File: src/rtl/sata_oob_controller_if.sv
// sata_oob_controller_if: phy-side OOB/dword signals and link-layer status of the SATA OOB controller.
interface sata_oob_controller_if;
   logic        i_en;
   logic        i_pll_detect;
   logic        i_reset_done;
   logic        i_dcm_locked;
   logic        i_rx_cominit;
   logic        i_rx_comwake;
   logic        i_rx_elec_idle;
   logic [31:0] i_rx_data;
   logic        i_rx_char_is_k;
   logic        o_tx_comm_start;
   logic        o_tx_comm_type;
   logic        o_tx_elec_idle;
   logic [31:0] o_tx_data;
   logic        o_tx_char_is_k;
   logic        o_link_up;
   logic [3:0]  o_state;
   logic [7:0]  o_retry_count;
   logic        o_link_fail;
   modport master (
      input  i_en, i_pll_detect, i_reset_done, i_dcm_locked, i_rx_cominit, i_rx_comwake,
             i_rx_elec_idle, i_rx_data, i_rx_char_is_k,
      output o_tx_comm_start, o_tx_comm_type, o_tx_elec_idle, o_tx_data, o_tx_char_is_k,
             o_link_up, o_state, o_retry_count, o_link_fail
   );
   modport slave (
      output i_en, i_pll_detect, i_reset_done, i_dcm_locked, i_rx_cominit, i_rx_comwake,
             i_rx_elec_idle, i_rx_data, i_rx_char_is_k,
      input  o_tx_comm_start, o_tx_comm_type, o_tx_elec_idle, o_tx_data, o_tx_char_is_k,
             o_link_up, o_state, o_retry_count, o_link_fail
   );
endinterface

File: src/rtl/sata_oob_controller.sv
// sata_oob_controller: host-side SATA OOB sequencer (COMRESET/COMWAKE/ALIGN) reporting link-up.
// Define SATA_OOB_RETRY_LIMIT_EN to give up in FAIL after MAX_RETRY unanswered COMRESETs.
module sata_oob_controller #(
   parameter int BURST_CYCLES  = 512,
   parameter int RESP_TIMEOUT  = 66000,
   parameter int ALIGN_TIMEOUT = 66000,
   parameter int NONALIGN_CNT  = 3
`ifdef SATA_OOB_RETRY_LIMIT_EN
   , parameter int MAX_RETRY   = 8
`endif
) (
   input logic clk,
   input logic rst_n,
   sata_oob_controller_if.master bus
);
   localparam logic [3:0] IDLE = 4'd0, COMRESET = 4'd1, WAIT_COMINIT = 4'd2, COMWAKE = 4'd3,
                          WAIT_COMWAKE = 4'd4, WAIT_NOCOMWAKE = 4'd5, WAIT_ALIGN = 4'd6,
                          SEND_ALIGN = 4'd7, READY = 4'd8, FAIL = 4'd9;
   localparam logic [31:0] D10_2 = 32'h4A4A4A4A, ALIGN = 32'h7B4A4ABC;
   logic [3:0] state, seq, nxt;
   logic [19:0] cnt;
   logic en_q, abort, rx_align, late, ent, burst_done, resp_to, align_to;
   always_comb begin
      abort = !bus.i_en || !bus.i_pll_detect;
      rx_align = bus.i_rx_char_is_k && bus.i_rx_data == ALIGN;
      late = state >= COMWAKE && state <= READY;
      burst_done = cnt == 20'(BURST_CYCLES - 1);
      resp_to = cnt == 20'(RESP_TIMEOUT - 1);
      align_to = cnt == 20'(ALIGN_TIMEOUT - 1);
      seq = state;
      case (state)
         IDLE:           seq = (bus.i_en && bus.i_pll_detect && bus.i_reset_done && bus.i_dcm_locked) ? COMRESET : IDLE;
         COMRESET:       seq = burst_done ? WAIT_COMINIT : COMRESET;
         WAIT_COMINIT:   seq = bus.i_rx_cominit ? COMWAKE : resp_to ? COMRESET : WAIT_COMINIT;
         COMWAKE:        seq = burst_done ? WAIT_COMWAKE : COMWAKE;
         WAIT_COMWAKE:   seq = bus.i_rx_comwake ? WAIT_NOCOMWAKE : resp_to ? COMRESET : WAIT_COMWAKE;
         WAIT_NOCOMWAKE: seq = bus.i_rx_elec_idle ? WAIT_NOCOMWAKE : WAIT_ALIGN;
         WAIT_ALIGN:     seq = rx_align ? SEND_ALIGN : align_to ? COMRESET : WAIT_ALIGN;
         SEND_ALIGN:     seq = (!rx_align && cnt == 20'(NONALIGN_CNT - 1)) ? READY : SEND_ALIGN;
         READY:          seq = READY;
         FAIL:           seq = (bus.i_en && !en_q) ? IDLE : FAIL;
         default:        seq = IDLE;
      endcase
      // an unsolicited device COMINIT restarts the wake handshake from any later state
      if (late && bus.i_rx_cominit) seq = COMWAKE;
      if (abort && state != IDLE && state != FAIL) seq = IDLE;
      nxt = seq;
`ifdef SATA_OOB_RETRY_LIMIT_EN
      if (seq == COMRESET && state != COMRESET && bus.o_retry_count == 8'(MAX_RETRY)) nxt = FAIL;
`endif
      ent = nxt != state;
   end
   assign bus.o_state = state;
   always_ff @(posedge clk or negedge rst_n) begin
      if (!rst_n) begin
         state <= IDLE;
         cnt <= '0;
         en_q <= 1'b0;
         bus.o_tx_comm_start <= 1'b0;
         bus.o_tx_comm_type <= 1'b0;
         bus.o_tx_elec_idle <= 1'b1;
         bus.o_tx_data <= '0;
         bus.o_tx_char_is_k <= 1'b0;
         bus.o_link_up <= 1'b0;
         bus.o_retry_count <= '0;
`ifdef SATA_OOB_RETRY_LIMIT_EN
         bus.o_link_fail <= 1'b0;
`endif
      end else begin
         state <= nxt;
         en_q <= bus.i_en;
         // in SEND_ALIGN the counter tracks consecutive non-ALIGN dwords instead of time
         cnt <= (ent || (state == SEND_ALIGN && rx_align)) ? '0 : cnt + 20'd1;
         bus.o_tx_comm_start <= ent && (nxt == COMRESET || nxt == COMWAKE);
         bus.o_tx_comm_type <= nxt == COMWAKE;
         bus.o_tx_elec_idle <= !(nxt == WAIT_ALIGN || nxt == SEND_ALIGN || nxt == READY);
         bus.o_tx_data <= nxt == WAIT_ALIGN ? D10_2 : (nxt == SEND_ALIGN || nxt == READY) ? ALIGN : '0;
         bus.o_tx_char_is_k <= nxt == SEND_ALIGN || nxt == READY;
         bus.o_link_up <= nxt == READY;
         bus.o_retry_count <= (nxt == IDLE || nxt == READY) ? '0 :
                              (ent && nxt == COMRESET && bus.o_retry_count != 8'hFF) ? bus.o_retry_count + 8'd1 :
                              bus.o_retry_count;
`ifdef SATA_OOB_RETRY_LIMIT_EN
         bus.o_link_fail <= nxt == FAIL;
`endif
      end
   end
`ifndef SATA_OOB_RETRY_LIMIT_EN
   assign bus.o_link_fail = 1'b0;
`endif
endmodule
File: src/flat_wrapper.sv
// flat-port wrapper written by rule: the top's interface ports become plain ports
module sata_oob_controller_flat 
#(
   parameter int BURST_CYCLES  = 512,
   parameter int RESP_TIMEOUT  = 66000,
   parameter int ALIGN_TIMEOUT = 66000,
   parameter int NONALIGN_CNT  = 3

)
  (clk, rst_n, bus_i_en, bus_i_pll_detect, bus_i_reset_done, bus_i_dcm_locked, bus_i_rx_cominit, bus_i_rx_comwake, bus_i_rx_elec_idle, bus_i_rx_data, bus_i_rx_char_is_k, bus_o_tx_comm_start, bus_o_tx_comm_type, bus_o_tx_elec_idle, bus_o_tx_data, bus_o_tx_char_is_k, bus_o_link_up, bus_o_state, bus_o_retry_count, bus_o_link_fail);
  sata_oob_controller_if bus_i ();
  input logic clk;
  input logic rst_n;
  input wire logic [$bits(bus_i.i_en)-1:0] bus_i_en;
  input wire logic [$bits(bus_i.i_pll_detect)-1:0] bus_i_pll_detect;
  input wire logic [$bits(bus_i.i_reset_done)-1:0] bus_i_reset_done;
  input wire logic [$bits(bus_i.i_dcm_locked)-1:0] bus_i_dcm_locked;
  input wire logic [$bits(bus_i.i_rx_cominit)-1:0] bus_i_rx_cominit;
  input wire logic [$bits(bus_i.i_rx_comwake)-1:0] bus_i_rx_comwake;
  input wire logic [$bits(bus_i.i_rx_elec_idle)-1:0] bus_i_rx_elec_idle;
  input wire logic [$bits(bus_i.i_rx_data)-1:0] bus_i_rx_data;
  input wire logic [$bits(bus_i.i_rx_char_is_k)-1:0] bus_i_rx_char_is_k;
  output wire logic [$bits(bus_i.o_tx_comm_start)-1:0] bus_o_tx_comm_start;
  output wire logic [$bits(bus_i.o_tx_comm_type)-1:0] bus_o_tx_comm_type;
  output wire logic [$bits(bus_i.o_tx_elec_idle)-1:0] bus_o_tx_elec_idle;
  output wire logic [$bits(bus_i.o_tx_data)-1:0] bus_o_tx_data;
  output wire logic [$bits(bus_i.o_tx_char_is_k)-1:0] bus_o_tx_char_is_k;
  output wire logic [$bits(bus_i.o_link_up)-1:0] bus_o_link_up;
  output wire logic [$bits(bus_i.o_state)-1:0] bus_o_state;
  output wire logic [$bits(bus_i.o_retry_count)-1:0] bus_o_retry_count;
  output wire logic [$bits(bus_i.o_link_fail)-1:0] bus_o_link_fail;
  assign bus_i.i_en = bus_i_en;
  assign bus_i.i_pll_detect = bus_i_pll_detect;
  assign bus_i.i_reset_done = bus_i_reset_done;
  assign bus_i.i_dcm_locked = bus_i_dcm_locked;
  assign bus_i.i_rx_cominit = bus_i_rx_cominit;
  assign bus_i.i_rx_comwake = bus_i_rx_comwake;
  assign bus_i.i_rx_elec_idle = bus_i_rx_elec_idle;
  assign bus_i.i_rx_data = bus_i_rx_data;
  assign bus_i.i_rx_char_is_k = bus_i_rx_char_is_k;
  assign bus_o_tx_comm_start = bus_i.o_tx_comm_start;
  assign bus_o_tx_comm_type = bus_i.o_tx_comm_type;
  assign bus_o_tx_elec_idle = bus_i.o_tx_elec_idle;
  assign bus_o_tx_data = bus_i.o_tx_data;
  assign bus_o_tx_char_is_k = bus_i.o_tx_char_is_k;
  assign bus_o_link_up = bus_i.o_link_up;
  assign bus_o_state = bus_i.o_state;
  assign bus_o_retry_count = bus_i.o_retry_count;
  assign bus_o_link_fail = bus_i.o_link_fail;
  sata_oob_controller #(.BURST_CYCLES(BURST_CYCLES), .RESP_TIMEOUT(RESP_TIMEOUT), .ALIGN_TIMEOUT(ALIGN_TIMEOUT), .NONALIGN_CNT(NONALIGN_CNT)) u_core (.clk(clk), .rst_n(rst_n), .bus(bus_i));
endmodule
File: config.mk
export PLATFORM = ihp-sg13g2
export DESIGN_NAME = sata_oob_controller_flat
export DESIGN_NICKNAME = d
export VERILOG_FILES = /design/src/rtl/sata_oob_controller_if.sv /design/src/rtl/sata_oob_controller.sv /design/src/flat_wrapper.sv
export SDC_FILE = /design/constraint.sdc
export NUM_CORES = 1
export LEC_CHECK = 0
export BUFFER_PORTS_ARGS = -buffer_cell sg13g2_buf_2
export CAP_MARGIN = 10
export CORE_MARGIN = 24
export CORE_UTILIZATION = 55
export CTS_CLUSTER_DIAMETER = 50
export DETAILED_ROUTE_END_ITERATION = 6
export PLACE_DENSITY = 0.85
export SLEW_MARGIN = 20
export SYNTH_ARGS = -nofsm -noshare
export SYNTH_HDL_FRONTEND = slang
export SYNTH_SLANG_ARGS = --single-unit
export TNS_END_PERCENT = 10
File: constraint.sdc
create_clock -name clk -period 3.43 [get_ports clk]
set_input_delay 0.686 -clock clk [delete_from_list [all_inputs] [get_ports clk]]
set_output_delay 0.686 -clock clk [all_outputs]
set_load 0.01 [all_outputs]
==> impl_metrics.json, run 1 <==
{
  "status": "finished, final reports clean",
  "vias": 2425,
  "overflow": 0,
  "crit_fanout": 8,
  "intPower_uw": 891,
  "clock_sink_count": 40,
  "synthFlopType": "dfrbpq_1",
  "die-area_sq_um": 19800,
  "grt_first_pass_wirelength_um": 15500,
  "drt-total-wl_um": 10200,
  "switching_power_uw": 341,
  "dr.pass1.iters": 4,
  "dp.cells": 402,
  "grt_pass1_vias": 2430,
  "cp_slowest_cell": "nor4_1",
  "place.gp.congestion": 0.603,
  "cts-buffers-inserted": 9,
  "cts_tree": "built",
  "grt_use_total_pct": 7.00,
  "synth.area.top_cells": "dfrbpq_1, nor2_1, buf_1",
  "clk_latency_ns": 0.22,
  "layout-drive-gt1-share_pct": 21.2,
  "worstPathRequired_ns": 3.52,
  "crit_type": "input port to flop",
  "cpMostUsedCell": "buf_1",
  "maxSlewHeadroom_pct": 81.1,
  "core_area_sq_um": 8050,
  "netlist_area_sq_um": 4730,
  "pwr-share-comb_pct": 27.6,
  "post-route-period-util_pct": 69.2,
  "syn_inst": 335,
  "antenna_found_initial": 0,
  "cp_cell_sequence": "buf_2 -> nor2b_1 -> nand4_1 -> nor4_1 -> a21oi_1 -> o21ai_1 -> and3_1 -> o21ai_1 -> buf_1 -> buf_1 -> buf_1 -> a21oi_1",
  "final_hold_viol_count": 0,
  "io_pins": 92,
  "h-tree-depth": 3,
  "finalSetupViolCount": 0,
  "hold_path.class": "flop to flop",
  "ys_ff_latch": 40,
  "rsz0062_at_grt": "no",
  "arrival_ns": 2.47,
  "cp_slowest_stage_delay_ns": 0.37,
  "wl_per_cell_um": 24.8,
  "period_needed_ns": 2.38,
  "port_buffers": 77,
  "synth.top_cell.area_share_pct": 41.4,
  "ctsResizeCount": 0,
  "synth_warnings": 1,
  "leakage_nw": 183,
  "rows": 23,
  "cts.clk_slew.worst_paths_ns": 0.04,
  "setup_tns_ns": 0,
  "start_util_pct": 58.7,
  "diodes": 0,
  "dp.final_hpwl_um": 8510,
  "maxCapViolCount": 0,
  "netSwitchingFraction_pct": 27.7,
  "fin_skew_ns": 0.00643,
  "finish.net_count": 455,
  "power_density_nw_per_um2": 225,
  "hold_buffers": 0,
  "yosys.cell_count.top_type": "nor2_1",
  "drtIter0Drc": 196,
  "yosysSeqAreaShare_pct": 41.4,
  "tap_cells": 0,
  "instances_no_fill": 411,
  "synth.avg_cell_area_sq_um": 14.1,
  "syn_to_final_growth_pct": 15.7,
  "tightest_slew_ns": 0.475,
  "cts_setup_buffers": 0,
  "seqPwrFrac_pct": 56.9,
  "clock-root-buffer": "buf_4",
  "clock_path_buffers": 2,
  "die_h_um": 141,
  "ir_drop_uv": 1890,
  "drtAntennaViolNets": 0,
  "end_kind": "flop",
  "cp_num_buf_inv": 4,
  "clock.fmax_mhz": 421,
  "clkPwrFrac_pct": 15.5,
  "die-width_um": 141,
  "drv_fanout": 0,
  "yosys.area.top_type": "dfrbpq_1",
  "drv_slew": 0,
  "synthDistinctLibCells": 30,
  "crit_family": "simple AND/OR/NAND/NOR gates",
  "via_per_inst": 5.90,
  "drc": 0,
  "grt_max_degree": 9,
  "synth_common_cells": "nor2_1, dfrbpq_1, buf_1",
  "cp-start-kind": "input port"
}
flip-flops by register name, indices dropped and copies added (netlist names):
register / cells
u_core.bus.o_link_up: 1
u_core.bus.o_retry_count: 8
u_core.bus.o_state: 4
u_core.bus.o_tx_comm_start: 1
u_core.bus.o_tx_comm_type: 1
u_core.bus.o_tx_data: 3
u_core.bus.o_tx_elec_idle: 1
u_core.cnt: 20
u_core.en_q: 1
cell usage in the layout (no fill, tap or decap):
master    instances
a21o_1            5
a21oi_1          17
a221oi_1          4
a22oi_1           5
and2_1            9
and3_1            4
and4_1            2
buf_1            20
buf_2            77
buf_4             9
dfrbpq_1         40
inv_1            21
mux2_1            6
nand2_1          18
nand2b_1          7
nand3_1          17
nand3b_1          4
nand4_1          12
nor2_1           41
nor2b_1           4
nor3_1           15
nor3_2            1
nor4_1           11
o21ai_1          12
or2_1             6
or3_1             6
or4_1             5
tielo            14
xnor2_1           7
xor2_1           12
logic make-up after synthesis:
family          Yosys count  synth area share [%]
other cells               1                 0.153
xor+xnor                 19                  5.83
mux                       6                  2.30
compound gates           43                  9.28
buf+inv                  64                  9.28
flops                    40                  41.4
simple gates            162                  31.7
area by class of cell:
type	instances	area [sq um]
Clock buffer	9	131
Inverter	21	114
Tie cell	14	102
Multi-Input combinational cell	230	2320
Sequential cell	40	1960
Timing Repair Buffer	97	844
Fill cell	427	2580
worst register-to-register path: stages (launching register included):
cell,delay (ns)
dfrbpq_1,0.26
nand4_1,0.28
nor3_2,0.25
and2_1,0.15
nand2_1,0.06
a221oi_1,0.42
nand3_1,0.33
nor4_1,0.25
mux2_1,0.21
path summary, 6_finish.rpt:
path | from | end | slack [ns] | cells after the start
setup reg to reg | u_core.cnt[0] | u_core.bus.o_retry_count[1] | 1.10 | 8
hold / removal | u_core.cnt[14] | u_core.cnt[14] | 0.34 | 2
min in group asynchronous | rst_n | u_core.cnt[3] | 0.65 | 1
setup / recovery | bus_i_rx_data[14] | u_core.cnt[1] | 1.05 | 12
hold reg to reg | u_core.cnt[14] | u_core.cnt[14] | 0.34 | 2
max in group asynchronous | rst_n | u_core.bus.o_tx_comm_type | 2.08 | 4
metrics by stage:
stage          power (mW)  worst slack (ns)  hold WS (ns)  utilization (%)  area [sq um]
6_report             1.23              1.05         0.344             68.0          5470
5_1_grt              1.30             0.872         0.364             68.0          5470
4_1_cts              1.24              1.08         0.347             68.0          5470
3_5_place_dp         1.04             0.846         0.333             66.3          5340
3_3_place_gp         1.03             0.922         0.308             66.3          5340
2_1_floorplan       0.941              1.27         0.293                -          4820
power by group through the flow:
stage / clock network, mW / registers, mW / logic, mW
6_report: 0.191 / 0.702 / 0.340
5_1_grt: 0.216 / 0.705 / 0.377
4_1_cts: 0.198 / 0.702 / 0.336
3_5_place_dp: 0 / 0.710 / 0.335
3_3_place_gp: 0 / 0.708 / 0.321
2_1_floorplan: 0 / 0.700 / 0.240
per-layer routing:
layer / track usage (%) / wire length [um] / up-vias
Metal1: - / - / 1293
Metal2: 16.1 / 4690 / 1081
Metal3: 12.3 / 5220 / 51
Metal4: 0 / 283 / 0
Metal5: 0 / 0 / -
Power figures use the tool's default switching activity.
==> inputs of run 2 (changes only) <==
--- a/config.mk
+++ b/config.mk
@@ -5,13 +5,14 @@
 export SDC_FILE = /design/constraint.sdc
 export NUM_CORES = 1
 export LEC_CHECK = 0
+export ABC_AREA = 1
 export BUFFER_PORTS_ARGS = -buffer_cell sg13g2_buf_2
 export CAP_MARGIN = 10
 export CORE_MARGIN = 24
-export CORE_UTILIZATION = 55
+export CORE_UTILIZATION = 53
 export CTS_CLUSTER_DIAMETER = 50
 export DETAILED_ROUTE_END_ITERATION = 6
-export PLACE_DENSITY = 0.85
+export PLACE_DENSITY = 0.82
 export SLEW_MARGIN = 20
 export SYNTH_ARGS = -nofsm -noshare
 export SYNTH_HDL_FRONTEND = slang
==> constraint.sdc (replaced) <==
create_clock -name clk -period 2.45 [get_ports clk]
set_input_delay 0.49 -clock clk [delete_from_list [all_inputs] [get_ports clk]]
set_output_delay 0.49 -clock clk [all_outputs]
set_load 0.01 [all_outputs]
==> impl_metrics.json, run 2 <==
{
  "hold_buffers": 0,
  "clkPwrFrac_pct": 15.0,
  "synth_warnings": 1,
  "crit_fanout": 8,
  "layout-drive-gt1-share_pct": 27.8,
  "synth.top_cell.area_share_pct": 39.8,
  "ctsResizeCount": 0,
  "worstPathRequired_ns": 2.54,
  "drv_slew": 0,
  "pwr-share-comb_pct": 30.2,
  "netlist_area_sq_um": 4930,
  "tap_cells": 0,
  "drtAntennaViolNets": 0,
  "wl_metal3_um": 4810,
  "antenna_found_initial": 0,
  "synth_common_cells": "nor2_1, nand2_1, inv_1",
  "clock-root-buffer": "buf_4",
  "grt_use_total_pct": 6.68,
  "rsz0062_at_grt": "no",
  "arrival_ns": 2.17,
  "clock.fmax_mhz": 480,
  "die-area_sq_um": 20900,
  "grt_pass1_vias": 2518,
  "hold-worst-slack_ns": 0.306,
  "cts_tree": "built",
  "h-tree-depth": 3,
  "drv_fanout": 0,
  "drtIter0Drc": 149,
  "port_buffers": 77,
  "intPower_mw": 1.26,
  "core_area_sq_um": 8710,
  "maxSlewHeadroom_pct": 86.2,
  "via_per_inst": 5.34,
  "start_util_pct": 56.6,
  "ir_drop_uv": 4910,
  "die_h_um": 144,
  "multi_input_area_sq_um": 2390,
  "drc": 0,
  "syn_to_final_growth_pct": 15.5,
  "cp-start-kind": "input port",
  "synthMuxAreaShare_pct": 0,
  "dr_wl_metal4_um": 153,
  "diodes": 0,
  "fin_skew_ns": 0.00327,
  "overflow": 0,
  "largest_reg_flops": 20,
  "io_pins": 92,
  "cts.clk_slew.worst_paths_ns": 0.04,
  "cp_cell_sequence": "buf_2 -> nor2_1 -> inv_1 -> nor2_1 -> nand2_1 -> nor2_1 -> nand3_1 -> nand3_1 -> nand2_1 -> nand2_1 -> nand2_1 -> nand2_1 -> nand2_1 -> nor2_1 -> nand3_1 -> nand2b_1 -> buf_2 -> buf_1 -> nor3_2",
  "synthFlopType": "dfrbpq_1",
  "grt_max_degree": 9,
  "synth-xor-area-share_pct": 1.47,
  "finalSetupViolCount": 0,
  "finish.net_count": 516,
  "dr.pass1.iters": 4,
  "drt-total-wl_um": 10100,
  "wl_per_cell_um": 21.5,
  "regMostFlops": "u_core.cnt",
  "clock_sink_count": 40,
  "clock_path_buffers": 2,
  "power_density_nw_per_um2": 319,
  "leakage_nw": 215,
  "rows": 24,
  "netSwitchingFraction_pct": 30.5,
  "wl_metal2_um": 5180,
  "period_needed_ns": 2.08,
  "tightest_slew_ns": 0.346,
  "fillers": 460,
  "syn_inst": 393,
  "cp_slowest_stage_delay_ns": 0.16,
  "seqCellArea_sq_um": 1960,
  "end_kind": "flop",
  "crit_family": "simple AND/OR/NAND/NOR gates",
  "synthDistinctLibCells": 29,
  "layout.cells.most_common_list": "nor2_1, buf_2, nand2_1",
  "grt_first_pass_wirelength_um": 16000,
  "die-width_um": 144,
  "synth_comb_area_leader": "simple AND/OR/NAND/NOR gates",
  "cpMostUsedCell": "nand2_1",
  "cp_slowest_cell": "nand3_1",
  "seqPwrFrac_pct": 54.8,
  "switching_power_uw": 554,
  "yosys.area.top_type": "dfrbpq_1",
  "post-route-period-util_pct": 85.1,
  "crit_type": "input port to flop",
  "status": "finished, final reports clean",
  "setup_tns_ns": 0,
  "yosysSeqAreaShare_pct": 39.8,
  "cts-buffers-inserted": 9,
  "synth.avg_cell_area_sq_um": 12.5,
  "clk_latency_ns": 0.22,
  "dp.final_hpwl_um": 8810,
  "cp_num_buf_inv": 4,
  "place.gp.congestion": 0.577,
  "cts_setup_buffers": 0,
  "yosys.cell_count.top_type": "nor2_1",
  "synth_compound_area_share_pct": 2.21,
  "hold_path.class": "flop to flop",
  "synth.area.top_cells": "dfrbpq_1, nor2_1, nand2_1",
  "final_hold_viol_count": 0,
  "ys_ff_latch": 40,
  "maxCapViolCount": 0,
  "synth-simple-area-share_pct": 44.9,
  "vias": 2521
}
## run 2: cell count changes in the layout (fill, tap and decap cells not counted), sizes merged, moves of 10 or more
| cell | delta |
|---|---|
| nor2 | +38 |
| xor2 | -11 |
| inv | +33 |
| a21oi | -10 |
| nand2 | +63 |
| nor3 | +14 |
| nand3 | +10 |
| o21ai | -10 |
| nor4 | -10 |
## run 2: tightest hold or removal path, delay by kind of cell (launching register included)
family / cells / cell delay [ns]
compound gates: 1 / 0.05
flops: 1 / 0.19
simple gates: 1 / 0.04
## run 2: power groups by stage
stage	Combinational (mW)	Sequential, mW	Clock, mW
after floorplan	0.401	1.00	0
after global placement	0.517	1.00	0
after detailed placement	0.542	1.01	0
after CTS	0.544	0.995	0.276
after global routing	0.613	1.00	0.303
final	0.549	0.995	0.272
## run 2: cells by family after synthesis
group / Yosys count
XOR/XNOR: 5
flip-flops: 40
other: 1
AND/OR/NAND/NOR: 248
buffers and inverters: 88
AO/OA/AOI/OAI: 11
## run 2: path summary, 6_finish.rpt
| check | startpoint | end | slack [ns] | depth (start not counted) |
|---|---|---|---|---|
| max | bus_i_rx_data[21] | u_core.cnt[4] | 0.37 | 19 |
| min | u_core.bus.o_retry_count[4] | u_core.bus.o_retry_count[4] | 0.31 | 2 |
| max reg2reg | u_core.cnt[15] | u_core.cnt[4] | 0.38 | 16 |
| min reg2reg | u_core.bus.o_retry_count[4] | u_core.bus.o_retry_count[4] | 0.31 | 2 |
| max in group asynchronous | rst_n | u_core.en_q | 1.34 | 4 |
| min in group asynchronous | rst_n | u_core.cnt[19] | 0.47 | 1 |
## run 2: layout make-up
| type | instances | share of cell area (%) |
|---|---|---|
| multi-input combinational | 264 | 42.1 |
| sequential | 40 | 34.4 |
| timing repair buffer | 91 | 14.1 |
| inverter | 54 | 5.33 |
| clock buffer | 9 | 2.30 |
| tie | 14 | 1.79 |
## run 2: routing by layer
layer | GRT usage [%] | up-vias | share of wire, %
Metal2 | 16.5 | 1109 | 51
Metal3 | 10.8 | 34 | 47
Metal4 | 0 | 0 | 1.5
Metal1 | - | 1378 | -
Metal5 | 0 | - | 0
## run 2: stage by stage
stage	util (%)	std cells	instance area, sq um	power (mW)	worst slack [ns]
5_1_grt	65.3	472	5690	1.92	0.0882
2_1_floorplan	-	406	5020	1.41	0.638
4_1_cts	65.3	472	5690	1.82	0.351
6_report	65.3	472	5690	1.82	0.366
3_5_place_dp	63.8	463	5560	1.55	0.168
3_3_place_gp	63.8	463	5560	1.52	0.252
==> inputs of run 3 (changes only) <==
--- a/config.mk
+++ b/config.mk
@@ -5,7 +5,7 @@
 export SDC_FILE = /design/constraint.sdc
 export NUM_CORES = 1
 export LEC_CHECK = 0
-export ABC_AREA = 1
+export ABC_AREA = 0
 export BUFFER_PORTS_ARGS = -buffer_cell sg13g2_buf_2
 export CAP_MARGIN = 10
 export CORE_MARGIN = 24
==> impl_metrics.json, run 3 (synthesized netlist as in run 1, its figures left out) <==
{
  "crit_type": "flop to flop",
  "drc": 0,
  "grt_first_pass_wirelength_um": 15800,
  "dp.final_hpwl_um": 8570,
  "final_hold_viol_count": 0,
  "setup_tns_ns": 0,
  "final_common_cell": "buf_2",
  "tightest_slew_ns": 0.383,
  "post-place-ws_ns": 0.205,
  "layout-drive-gt1-share_pct": 21.4,
  "io_pins": 92,
  "core_area_sq_um": 8530,
  "crit_fanout": 8,
  "rows": 24,
  "hold_path.class": "flop to flop",
  "cts_tree": "built",
  "design_area_sq_um": 5510,
  "arrival_ns": 2.21,
  "drv_slew": 0,
  "clock_sink_count": 40,
  "cp-start-kind": "flop",
  "drtAntennaViolNets": 0,
  "power_density_nw_per_um2": 316,
  "vias": 2433,
  "finish.net_count": 460,
  "overflow": 0,
  "largest_reg_flops": 20,
  "drtIter0Drc": 142,
  "h-tree-depth": 3,
  "fin_skew_ns": 0.00919,
  "grt_use_total_pct": 7.05,
  "worst_slack_ns": 0.340,
  "period_needed_ns": 2.11,
  "regMostFlops": "u_core.cnt",
  "rsz0062_at_grt": "no",
  "syn_to_final_growth_pct": 16.6,
  "diodes": 0,
  "die-area_sq_um": 20300,
  "finalSetupViolCount": 0,
  "grt_pass1_vias": 2521,
  "start_util_pct": 55.4,
  "cts-buffers-inserted": 9,
  "hold-worst-slack_ns": 0.321,
  "tap_cells": 0,
  "status": "finished, final reports clean",
  "ir_drop_uv": 1920,
  "cts.clk_slew.worst_paths_ns": 0.04,
  "maxCapViolCount": 0,
  "die_h_um": 142,
  "place.gp.congestion": 0.584,
  "dr.pass1.iters": 5,
  "hold_buffers": 0,
  "drt-total-wl_um": 10300,
  "wl_per_cell_um": 24.7,
  "layout.cells.most_common_list": "buf_2, nor2_1, dfrbpq_1",
  "clock-root-buffer": "buf_4",
  "clock_path_buffers": 2,
  "via_per_inst": 5.85,
  "clk_latency_ns": 0.23,
  "post-route-period-util_pct": 86.1,
  "ctsResizeCount": 0,
  "worstPathRequired_ns": 2.55,
  "dp.cells": 405,
  "leakage_nw": 212,
  "maxSlewHeadroom_pct": 84.7,
  "grt_max_degree": 9,
  "die-width_um": 142,
  "clock.fmax_mhz": 474,
  "post_dp_cell_area_sq_um": 5370,
  "drv_fanout": 0,
  "end_kind": "flop",
  "port_buffers": 77,
  "antenna_found_initial": 0,
  "instances_no_fill": 416
}
-- run 3: changes by cell type in the layout (fill, tap and decap cells not counted), moves of 11 or more --
cell / before / now
nor2_1: 78 / 41
inv_1: 51 / 21
nand2_1: 69 / 18
nand2_2: 12 / 0
xor2_1: 1 / 12
nor3_2: 22 / 1
a21oi_1: 6 / 17
-- run 3: power by group --
part	internal, mW	switching, mW
clock network	0.134	0.139
registers	0.944	0.0306
logic	0.181	0.315
-- run 3: area by class of cell --
| type | instances | area [sq um] |
|---|---|---|
| sequential | 40 | 1960 |
| inverter | 21 | 114 |
| timing repair buffer | 102 | 884 |
| fill | 452 | 3020 |
| tie | 14 | 102 |
| multi-input combinational | 230 | 2320 |
| clock buffer | 9 | 131 |
-- run 3: final timing paths --
check,start,to,slack (ns),cells after the start
setup / recovery,u_core.cnt[6],u_core.bus.o_retry_count[7],0.34,9
hold reg to reg,u_core.bus.o_retry_count[7],u_core.bus.o_retry_count[7],0.32,2
setup reg to reg,u_core.cnt[6],u_core.bus.o_retry_count[7],0.34,9
hold / removal,u_core.bus.o_retry_count[7],u_core.bus.o_retry_count[7],0.32,2
max in group asynchronous,rst_n,u_core.cnt[4],1.44,3
min in group asynchronous,rst_n,u_core.bus.o_retry_count[7],0.47,1
-- run 3: layer usage --
| metal | routed length [um] | vias to the layer above | GRT usage [%] |
|---|---|---|---|
| Metal1 | - | 1306 | - |
| Metal2 | 4970 | 1090 | 16.4 |
| Metal3 | 5180 | 37 | 12.2 |
| Metal4 | 126 | 0 | 0 |
| Metal5 | 0 | - | 0 |
-- run 3: repair_timing --
action / in CTS / in global routing
setup endpoints to repair: 0 / 1
hold endpoints to repair: 0 / 0
setup buffers: 0 / 2
-- run 3: critical path, stage by stage, from the launching register on --
cell	delay, ns
dfrbpq_1	0.23
nand3_1	0.21
or4_1	0.27
nor4_1	0.17
o21ai_1	0.10
a22oi_1	0.30
nand4_1	0.30
buf_1	0.16
or4_1	0.19
a21oi_1	0.07
-- run 3: per-stage QoR --
| stage | utilization, % | power, mW |
|---|---|---|
| after CTS | 64.4 | 1.74 |
| after global routing | 64.6 | 1.84 |
| final | 64.6 | 1.74 |
| after detailed placement | 62.9 | 1.47 |
| after floorplan | - | 1.32 |
| after global placement | 62.9 | 1.45 |
